## src/rtl/smart_toilet_dose_sequencer.sv

```systemverilog
`default_nettype none
// +--------------------------------------------------------------------------+
// | Module  : smart_toilet_dose_sequencer                                    |
// | Brief   : Staggered inlet-valve dosing sequencer for the smart_toilet    |
// |           fluidic netlist: soln3 -> +soln2 -> +soln1 -> flush -> done.   |
// | Revision: 1.0  initial release                                           |
// +--------------------------------------------------------------------------+
module smart_toilet_dose_sequencer #(
   parameter int CNT_W        = 16,
   parameter int FLUSH_CYCLES = 64,
   parameter int RUN_W        = 8
) (
   input  logic             clk,
   input  logic             rst_n,
   input  logic             start_valid,
   output logic             start_ready,
   input  logic [CNT_W-1:0] cfg_lead3,
   input  logic [CNT_W-1:0] cfg_lead2,
   input  logic [CNT_W-1:0] cfg_mix,
   input  logic             abort,
   output logic             valve_soln1,
   output logic             valve_soln2,
   output logic             valve_soln3,
   output logic             valve_flush,
   output logic             busy,
   output logic             done,
   output logic             aborted,
   output logic             cfg_err,
   output logic [RUN_W-1:0] run_count
);

   typedef enum logic [2:0] {
      S_IDLE  = 3'd0,
      S_LEAD3 = 3'd1,
      S_LEAD2 = 3'd2,
      S_MIX   = 3'd3,
      S_FLUSH = 3'd4,
      S_DONE  = 3'd5
   } state_t;

   localparam logic [CNT_W-1:0] c_flush_load = CNT_W'(FLUSH_CYCLES - 1);

   state_t           r_state, w_state_nxt;
   logic [CNT_W-1:0] r_timer, w_timer_nxt;
   logic [CNT_W-1:0] r_lead2, w_lead2_nxt;
   logic [CNT_W-1:0] r_mix,   w_mix_nxt;
   logic             r_abort_flag, w_abort_flag_nxt;
   logic             w_cfg_err_nxt;
   logic             w_accept;
   logic             w_timer_zero;
   logic             w_run_inc;

   logic             r_start_ready, r_busy, r_done, r_aborted, r_cfg_err;
   logic             r_v1, r_v2, r_v3, r_vf;
   logic [RUN_W-1:0] r_run_count;

   // A zero-length phase still lasts one cycle, so the load value is max(len,1)-1.
   function automatic logic [CNT_W-1:0] len_m1(input logic [CNT_W-1:0] len);
      return (len == '0) ? '0 : len - 1'b1;
   endfunction

   assign w_accept     = start_valid & r_start_ready;
   assign w_timer_zero = (r_timer == '0);
   assign w_run_inc    = (r_state == S_FLUSH) && (w_state_nxt == S_DONE) && !w_abort_flag_nxt;

   // Next-state, phase timer and latched-configuration logic.
   always_comb begin
      w_state_nxt      = r_state;
      w_timer_nxt      = r_timer;
      w_lead2_nxt      = r_lead2;
      w_mix_nxt        = r_mix;
      w_abort_flag_nxt = r_abort_flag;
      w_cfg_err_nxt    = 1'b0;
      case (r_state)
         S_IDLE: begin
            if (w_accept) begin
               if (cfg_mix != '0) begin
                  w_state_nxt      = S_LEAD3;
                  w_timer_nxt      = len_m1(cfg_lead3);
                  w_lead2_nxt      = cfg_lead2;
                  w_mix_nxt        = cfg_mix;
                  w_abort_flag_nxt = 1'b0;
               end else begin
                  w_cfg_err_nxt = 1'b1;
               end
            end
         end
         S_LEAD3: begin
            if (abort) begin
               w_state_nxt      = S_FLUSH;
               w_timer_nxt      = c_flush_load;
               w_abort_flag_nxt = 1'b1;
            end else if (w_timer_zero) begin
               w_state_nxt = S_LEAD2;
               w_timer_nxt = len_m1(r_lead2);
            end else begin
               w_timer_nxt = r_timer - 1'b1;
            end
         end
         S_LEAD2: begin
            if (abort) begin
               w_state_nxt      = S_FLUSH;
               w_timer_nxt      = c_flush_load;
               w_abort_flag_nxt = 1'b1;
            end else if (w_timer_zero) begin
               w_state_nxt = S_MIX;
               w_timer_nxt = len_m1(r_mix);
            end else begin
               w_timer_nxt = r_timer - 1'b1;
            end
         end
         S_MIX: begin
            if (abort) begin
               w_state_nxt      = S_FLUSH;
               w_timer_nxt      = c_flush_load;
               w_abort_flag_nxt = 1'b1;
            end else if (w_timer_zero) begin
               w_state_nxt = S_FLUSH;
               w_timer_nxt = c_flush_load;
            end else begin
               w_timer_nxt = r_timer - 1'b1;
            end
         end
         S_FLUSH: begin
            if (w_timer_zero) begin
               w_state_nxt = S_DONE;
            end else begin
               w_timer_nxt = r_timer - 1'b1;
            end
         end
         S_DONE: begin
            w_state_nxt = S_IDLE;
         end
         default: begin
            w_state_nxt = S_IDLE;
         end
      endcase
   end

   // State, timer and registered outputs; outputs are decoded from the next state so they
   // change on the same edge as the state and valves close immediately on async reset.
   always_ff @(posedge clk or negedge rst_n) begin
      if (!rst_n) begin
         r_state       <= S_IDLE;
         r_timer       <= '0;
         r_lead2       <= '0;
         r_mix         <= '0;
         r_abort_flag  <= 1'b0;
         r_start_ready <= 1'b1;
         r_busy        <= 1'b0;
         r_done        <= 1'b0;
         r_aborted     <= 1'b0;
         r_cfg_err     <= 1'b0;
         r_v1          <= 1'b0;
         r_v2          <= 1'b0;
         r_v3          <= 1'b0;
         r_vf          <= 1'b0;
         r_run_count   <= '0;
      end else begin
         r_state       <= w_state_nxt;
         r_timer       <= w_timer_nxt;
         r_lead2       <= w_lead2_nxt;
         r_mix         <= w_mix_nxt;
         r_abort_flag  <= w_abort_flag_nxt;
         r_start_ready <= (w_state_nxt == S_IDLE);
         r_busy        <= (w_state_nxt != S_IDLE);
         r_done        <= (w_state_nxt == S_DONE);
         r_aborted     <= (w_state_nxt == S_DONE) && w_abort_flag_nxt;
         r_cfg_err     <= w_cfg_err_nxt;
         r_v1          <= (w_state_nxt == S_MIX);
         r_v2          <= (w_state_nxt == S_MIX) || (w_state_nxt == S_LEAD2);
         r_v3          <= (w_state_nxt == S_MIX) || (w_state_nxt == S_LEAD2) ||
                          (w_state_nxt == S_LEAD3);
         r_vf          <= (w_state_nxt == S_FLUSH);
         if (w_run_inc) begin
            r_run_count <= r_run_count + 1'b1;
         end
      end
   end

   assign start_ready = r_start_ready;
   assign busy        = r_busy;
   assign done        = r_done;
   assign aborted     = r_aborted;
   assign cfg_err     = r_cfg_err;
   assign valve_soln1 = r_v1;
   assign valve_soln2 = r_v2;
   assign valve_soln3 = r_v3;
   assign valve_flush = r_vf;
   assign run_count   = r_run_count;

endmodule
`default_nettype wire

```

## config.mk

```make
export PLATFORM = asap7
export DESIGN_NAME = smart_toilet_dose_sequencer
export DESIGN_NICKNAME = d
export VERILOG_FILES = /design/src/rtl/smart_toilet_dose_sequencer.sv
export SDC_FILE = /design/constraint.sdc
export NUM_CORES = 1
export LEC_CHECK = 0
export BUFFER_PORTS_ARGS = -buffer_cell BUFx2_ASAP7_75t_R
export CORE_ASPECT_RATIO = 2
export CORE_MARGIN = 1
export CORE_UTILIZATION = 50
export CORNER = TC
export DETAILED_ROUTE_END_ITERATION = 10
export GPL_ROUTABILITY_DRIVEN = 0
export PLACE_DENSITY = 0.75
export SYNTH_ARGS = -nofsm -noshare
export SYNTH_HDL_FRONTEND = slang
export SYNTH_SLANG_ARGS = --single-unit
export TNS_END_PERCENT = 100
```

## constraint.sdc

```tcl
# times in ps, capacitances in fF
create_clock -name clk -period 324 [get_ports clk]
set_input_delay 81 -clock clk [delete_from_list [all_inputs] [get_ports clk]]
set_output_delay 81 -clock clk [all_outputs]
set_load 0.5 [all_outputs]
```

Word level (Yosys, flattened, before mapping)
Cells that the tools add are included.
Cells by class
  add/sub/neg operators: 5
  eq/ne operators: 12
  multiplexer cells: 30
  bitwise operators: 1
  reductions and logical operators: 18
Operator list (count)
  two-way mux 16 bit: 12
  one-hot mux 16 bit (5 select lines): 1
  zero test 16 bit: 4
  subtractor 16 x 1 -> 16 bit, second input constant: 4
  two-way mux 3 bit: 9
  nonzero test 16 bit: 1
  one-hot mux 3 bit (5 select lines): 1
  equality test 3 x 2 -> 1 bit, second input constant: 4
  equality test 3 bit, second input constant: 3
  adder 8 x 1 -> 8 bit, second input constant: 1
  equality test 3 x 1 -> 1 bit, second input constant: 2
  zero test 3 bit: 2
  two-way mux 1 bit: 6
  inequality test 2 bit, second input constant: 3
  nonzero test 5 bit: 1
  AND reduction 4 bit: 1
  logical AND 1 bit: 3
  AND reduction 3 bit: 1
  nonzero test 3 bit: 1
  OR reduction 3 bit: 1
  logical OR 1 bit: 2
  one-hot mux 1 bit (2 select lines): 1
  AND 1 bit: 1
  zero test 1 bit: 1
Word-level totals
  register bits after elaboration: 69
  bits of input ports: 52
  output and inout port bits: 17
  word-level logic and storage cells: 81

Depth between registers and ports, before layout
Gate-level depths: netlist (run 1).
  depth in word-level cells: 7
  mapped depth: 10
  mapped depth without buffers: 7

Worst setup path after synthesis (run 1)
Ideal clock, no wire load.
  path kind: input -> register
  start point: input cfg_mix[7]
  end point: register r_mix[8]
  setup time: 18.9 ps
  data arrival time: 305.1 ps
  required time: 305.1 ps
  setup slack: 0.0 ps
  stages on the path: 6
  buffers on the path: 2
  path through: OR4x1 OR5x1 OAI21x1 BUFx2 BUFx2 OA21x2
On the way
  longest elaborated chain between the ends: 2
Ends and longest elaborated chain
  from (decl): RTL line 19  | input logic [CNT_W-1:0] cfg_mix,
  nonzero test 16 bit: RTL line 77  | if (cfg_mix != '0) begin
  AND reduction 3 bit (no line)
  to (signal assigned): RTL line 163  | r_mix <= w_mix_nxt;
  to (decl): RTL line 46  | logic [CNT_W-1:0] r_mix, w_mix_nxt;
Every way passes these cells.
A chain may end at the register's enable or synchronous reset.

Worst setup path after layout (run 1)
  start point: register r_timer[11]
  end point: register r_run_count[7] (netlist: run_count[7])
On the way
  longest elaborated chain between the ends: 7
  elaborated cells between the ends (all ways): 12
  classes of those cells: eq/ne: 1; mux: 8; reduce/logical: 3
Ends and longest elaborated chain
  from (decl): RTL line 44  | logic [CNT_W-1:0] r_timer, w_timer_nxt;
  from (signal assigned): RTL line 161  | r_timer <= w_timer_nxt;
  zero test 16 bit *: RTL line 63  | assign w_timer_zero = (r_timer == '0);
  two-way mux 3 bit, on equally long branches: RTL line 117, 105, 93
  two-way mux 3 bit, on equally long branches: RTL line 113, 101, 89
  one-hot mux 3 bit (5 select lines) *: RTL line 74  | case (r_state)
  equality test 3 bit *: RTL line 64  | assign w_run_inc = (r_state == S_FLUSH) && (w_state_nxt == S_DONE) && !w_abort_flag_nxt;
  logical AND 1 bit * (2 in a row): RTL line 64
  to (signal assigned): RTL line 176  | r_run_count <= r_run_count + 1'b1;
  to (decl): RTL line 55  | logic [RUN_W-1:0] r_run_count;
Every way passes the cells marked *; elsewhere a longest branch is shown, timed or not.

==> out/results.tsv, run 1 <==
metric	value	unit
row count	61	
GRT Total Usage	10.1	%
layout filler cell count	751	
max frequency	3150	MHz
Pwr per Cell Area	17800	nW/um^2
reg-to-reg endpoint	run_count[7]	
P_int	952	uW
switching pwr	599	uW
DP HPWL	1300	um
Flop pwr share	30.2	%
# setup viols final	0	
CP Cell Sequence	AND5x1 -> AND4x2 -> NAND2x1 -> AO211x2 -> OR5x1 -> XNOR2x1	
commonest non-fill, non-tap cells in the layout	70 x BUFx3, 69 x BUFx2, 68 x DFFASRHQNx1, 68 x TIEHIx1, 50 x OA21x2	
Die X	10.3	um
CP endpoint kind	flop	
CTS tree	done	
Synth async-reset ratio	100	%
Yosys top cell by area	DFFASRHQNx1	
Max VDD drop	4.85	mV
final hold violation count	0	
Post-Syn Area	69.6	sq um
Root Buffer	BUFx4	
WS Path Type	flop to flop	
Main synth FF type	DFFASRHQNx1	
Avg Cell Area, Syn	0.143	sq um
Core ar.	137	sq um
worst endpoint required time	370	ps
die area	193	sq um
Sequential Area	25.8	sq um
M4 wire length	103	um
crit start category	flop	
diode count	0	
vias post-DR	5455	
Initial Util	50.8	%
Worst Path Buf+Inv	0	
pin count of the biggest net entering global routing	27	
Hold WS	30.2	ps
GR Overflow Total	0	
Reg2Reg Depth	6	
IO buf count	68	
clock network power share	10.8	%
DRT Pass-1 Iters	2	
drt total wl	1560	um
Comb pwr share	59.0	%
clk sinks	68	
Max-Cap Viols	0	
global-route wire length before repair	2480	um
clk_skew	4.54	ps
commonest non-fill, non-tap cell in the layout	BUFx3	
Tcrit/Tclk final	98.1	%
yosys warns	1	
Area after DPL	85.3	sq um
DRT iter0 DRCs	89	
number of global-route vias before repair	5260	
Synth top area share	37.0	%
Clock Path Buffers	2	
Critical-path top delay cell	DFFASRHQNx1	
Worst R2R Start	r_timer[11]	
Crit path largest cell delay	77	ps
DR WL/cell	1.93	um
fin. max-slew vios	0	
Worst Path Arrival	363	ps
# hold bufs at CTS	0	
cts repair resizes	0	
relative slew slack	59.4	%
DR top layer	M5	
post-CTS setup buffer count	0	
cells after synthesis	487	
library cells used by synthesis	37	
fraction of layout cells with a size suffix above 1	43.8	%
outcome	finished, final reports clean	
num ports	69	
H-tree depth	3	
Hold Crit Class	input port to async pin	
wl on M2	428	um
Final Total Pwr	1550	uW
actual slew at the worst max-slew pin	130	ps
area growth from synthesis to layout	25.4	%
synth top area cells	DFFASRHQNx1 37%, XNOR2x2 11%, OA21x2 7.3%	
ANT nets after route	0	
Clk Latency, worst-skew pair	64	ps
routed wl M3	947	um
FF+latch count, synth	68	
Die H	18.7	um
Final min period	318	ps
R2R setup slack	6	ps
RSZ-0062 raised after global routing	false	
Seq/Total Area, Yosys	37.0	%
multi-input logic area	40.0	sq um
family with the most delay on the worst path	simple AND/OR/NAND/NOR gates	
Avg Vias per Cell	6.74	
cts bufs inserted	9	
# DRC	0	
Net Sw Frac	38.6	%
post-route cell area	87.3	sq um
layout net count	734	
CP Max Fanout	7	
P_leak	0.0636	uW
Reg clk slew, reported paths	23	ps
==> metal layers <==
layer	vias to the layer above	track usage (%)
M7	-	0
M6	0	0
M5	0	4.25
M4	61	2.44
M3	305	25.3
M2	3024	16.5
M1	2065	-
==> worst max-delay path by stage <==
| stage | slack (ps) | endpoint | startpoint | cells past startpoint |
|---|---|---|---|---|
| after floorplan | 0.01 | r_mix[8] | cfg_mix[7] | 6 |
| after global placement | -20 | run_count[7] | cfg_mix[7] | 7 |
| after detailed placement | -23 | r_timer[4] | cfg_mix[7] | 8 |
| after CTS | 2 | run_count[7] | r_timer[11] | 6 |
| after global routing | 1 | run_count[7] | r_timer[11] | 6 |
| final | 6 | run_count[7] | r_timer[11] | 6 |
==> power groups by stage <==
stage	clock network (uW)	logic, uW	registers, uW
2_1_floorplan	0	655	501
3_3_place_gp	0	883	475
3_5_place_dp	0	896	478
4_1_cts	169	900	470
5_1_grt	177	946	474
6_report	167	915	469
==> through the flow <==
step / std cells / setup slack [ps] / setup TNS (ps) / utilization [%]
3_3_place_gp: 789 / -20.5 / -516 / 62.3
6_report: 809 / 6.28 / 0 / 63.7
2_1_floorplan: 554 / 0.0147 / 0 / -
5_1_grt: 809 / 1.06 / 0 / 63.7
4_1_cts: 805 / 2.37 / 0 / 63.5
3_5_place_dp: 789 / -23.3 / -674 / 62.3
==> cell usage after synthesis (2+ instances only) <==
library cell	n
AOI22x1	5
XNOR2x2	46
AO32x1	11
OA21x2	50
NOR3x1	2
DFFASRHQNx1	68
BUFx2	13
OR4x1	7
AO221x1	7
NAND2x1	49
AND3x1	24
NOR2x1	6
INVx1	33
AND5x1	8
OA31x2	2
AND4x2	2
OAI21x1	6
AND2x2	16
XNOR2x1	2
AOI21x1	13
AND4x1	21
OR5x1	5
OR2x2	20
AOI211x1	3
AO22x1	16
OR3x1	14
BUFx6f	3
OAI22x1	3
AO21x1	15
BUFx3	10
==> kinds of logic (layout without fill, tap and decap cells) <==
logic type	count (synthesis)	in the layout	share of synthesized area, %
flip-flops	68	68	37.0
buffers and inverters	60	193	5.42
AO/OA/AOI/OAI	133	133	22.3
AND/OR/NAND/NOR	176	176	23.9
XOR/XNOR	49	49	11.3
other	1	68	0.0628
==> flip-flops by register name, indices dropped and copies added (netlist names) <==
register / count
start_ready: 1
r_state: 3
run_count: 8
r_lead2: 16
aborted: 1
valve_soln3: 1
r_mix: 16
done: 1
valve_flush: 1
valve_soln1: 1
cfg_err: 1
r_abort_flag: 1
busy: 1
r_timer: 16
==> final cells by class <==
type                       instances  share of cell area [%]
clock buffer                      11                    1.37
clock inverter                     5                   0.484
inverter                          34                    1.74
multi-input combinational        358                    45.9
sequential                        68                    29.5
tap                              122                    4.08
tie                               68                    3.41
timing repair buffer             143                    13.5
Note: power is estimated with default switching activity, not from simulation.
==> run 2: changes to the inputs <==
--- a/config.mk
+++ b/config.mk
@@ -12,6 +12,7 @@
 export CORNER = TC
 export DETAILED_ROUTE_END_ITERATION = 10
 export GPL_ROUTABILITY_DRIVEN = 0
+export GPL_TIMING_DRIVEN = 0
 export PLACE_DENSITY = 0.75
 export SYNTH_ARGS = -nofsm -noshare
 export SYNTH_HDL_FRONTEND = slang
==> out/results.tsv, run 2 (synthesized netlist as in run 1, its figures left out) <==
metric	value	unit
worst endpoint required time	387	ps
H-tree depth	3	
global-route wire length before repair	2420	um
drt total wl	1570	um
WS Path Type	flop to flop	
row count	61	
Pwr per Cell Area	17800	nW/um^2
Final min period	321	ps
CP Max Fanout	8	
die area	193	sq um
area growth from synthesis to layout	25.1	%
setup tns final	0	ps
Max VDD drop	5.06	mV
layout net count	725	
CTS tree	done	
Max-Cap Viols	0	
number of global-route vias before repair	5070	
GR Overflow Total	0	
ANT nets after route	0	
Tcrit/Tclk final	99.1	%
Die H	18.7	um
P_leak	0.0638	uW
layout filler cell count	750	
reg-to-reg endpoint	r_timer[9]	
Crit path top cell by count	AO21x1	
Reg2Reg Depth	8	
CP endpoint kind	flop	
DRT iter0 DRCs	83	
largest registers	r_lead2: 16 flops, r_mix: 16 flops, r_timer: 16 flops	
clk sinks	68	
Clock Path Buffers	2	
vias post-DR	5397	
Area after DPL	81.1	sq um
relative slew slack	65.0	%
Final Util	63.6	%
Reg clk slew, reported paths	25	ps
Final Total Pwr	1550	uW
Avg Vias per Cell	6.75	
Core ar.	137	sq um
clk_skew	4.74	ps
start point of the critical path	r_timer[9]	
num ports	69	
commonest non-fill, non-tap cells in the layout	76 x BUFx2, 68 x DFFASRHQNx1, 68 x TIEHIx1, 50 x OA21x2, 49 x BUFx3	
pin count of the biggest net entering global routing	69	
commonest non-fill, non-tap cell in the layout	BUFx2	
post-route cell area	87.1	sq um
crit path capture	r_timer[9]	
Crit path largest cell delay	81	ps
# DRC	0	
crit start category	flop	
outcome	finished, final reports clean	
DP HPWL	1220	um
fraction of layout cells with a size suffix above 1	43.7	%
fin. max-slew vios	0	
diode count	0	
CP Cell Sequence	AND5x1 -> AND4x2 -> BUFx3 -> OAI21x1 -> BUFx6f -> AO32x1 -> AO21x1 -> AO21x1	
Worst R2R Start	r_timer[9]	
DRT Pass-1 Iters	4	
# hold bufs at CTS	0	
final hold violation count	0	
Die X	10.3	um
IO buf count	68	
Root Buffer	BUFx4	
Initial Util	50.8	%
Clk Latency, worst-skew pair	65	ps
Critical-path top delay cell	DFFASRHQNx1	
Hold Crit Class	input port to async pin	
DR WL/cell	1.97	um
# setup viols final	0	
Worst Path Arrival	384	ps
max frequency	3110	MHz
GRT Total Usage	9.84	%
cts bufs inserted	9	
actual slew at the worst max-slew pin	112	ps
R2R setup slack	3	ps
-- run 2: through the flow --
stage	hold WS, ps	worst slack, ps	std cells
floorplan	54.3	0.0147	554
global placement	61.3	-37.5	744
detailed placement	61.1	-39.1	744
CTS	35.4	0.101	769
global route	31.7	-0.609	800
finish	30.3	2.94	800
-- run 2: how the worst min path moves through the flow --
stage                            start           to  slack, ps  cells after the start
after floorplan                  rst_n  start_ready         54                      0
after global placement     r_timer[15]  r_timer[15]         61                      1
after detailed placement   r_timer[15]  r_timer[15]         61                      1
after CTS                 cfg_lead2[2]   r_lead2[2]         35                      2
after global routing             rst_n   r_timer[7]         32                      1
final                            rst_n   r_timer[7]         30                      1
-- run 2: what timing repair did --
item / in CTS / in global routing
endpoints found under the setup margin: 11 / 33
cloned: 0 / 0
setup buffers: 9 / 29
pin swaps: 3 / 7
resized for setup: 0 / 14
-- run 2: worst max-delay path, delay by kind of cell (launching register included) --
family                 cells  cell delay (ps)
buffers and inverters      2               48
AO/OA/AOI/OAI              4               86
flip-flops                 1               81
AND/OR/NAND/NOR            2              101
-- run 2: where the power goes --
| part | switching (uW) | leakage [uW] | internal, uW |
|---|---|---|---|
| logic | 397 | 0.0494 | 488 |
| clock network | 102 | 0.00207 | 73.0 |
| registers | 110 | 0.0123 | 383 |
| total | 608 | 0.0638 | 945 |
-- run 2: area by class of cell --
cell class                      instances  area [sq um]  share of cell area (%)
Timing Repair Buffer                  108          8.86                    10.2
Multi-Input combinational cell        358          40.3                    46.2
Clock buffer                           10          1.12                    1.29
Tap cell                              122          3.56                    4.08
Tie cell                               68          2.97                    3.41
Clock inverter                          6         0.569                   0.653
Inverter                               34          1.53                    1.76
Buffer                                 26          2.45                    2.81
Sequential cell                        68          25.8                    29.6
-- run 2: metal layers --
| metal | vias to the layer above | wire (um) | track usage (%) |
|---|---|---|---|
| M6 | 0 | 0 | 0 |
| M2 | 2953 | 451 | 16.3 |
| M5 | 0 | 69 | 3.73 |
| M3 | 330 | 947 | 25.1 |
| M7 | - | 0 | 0 |
| M4 | 67 | 103 | 1.99 |
| M1 | 2047 | - | - |
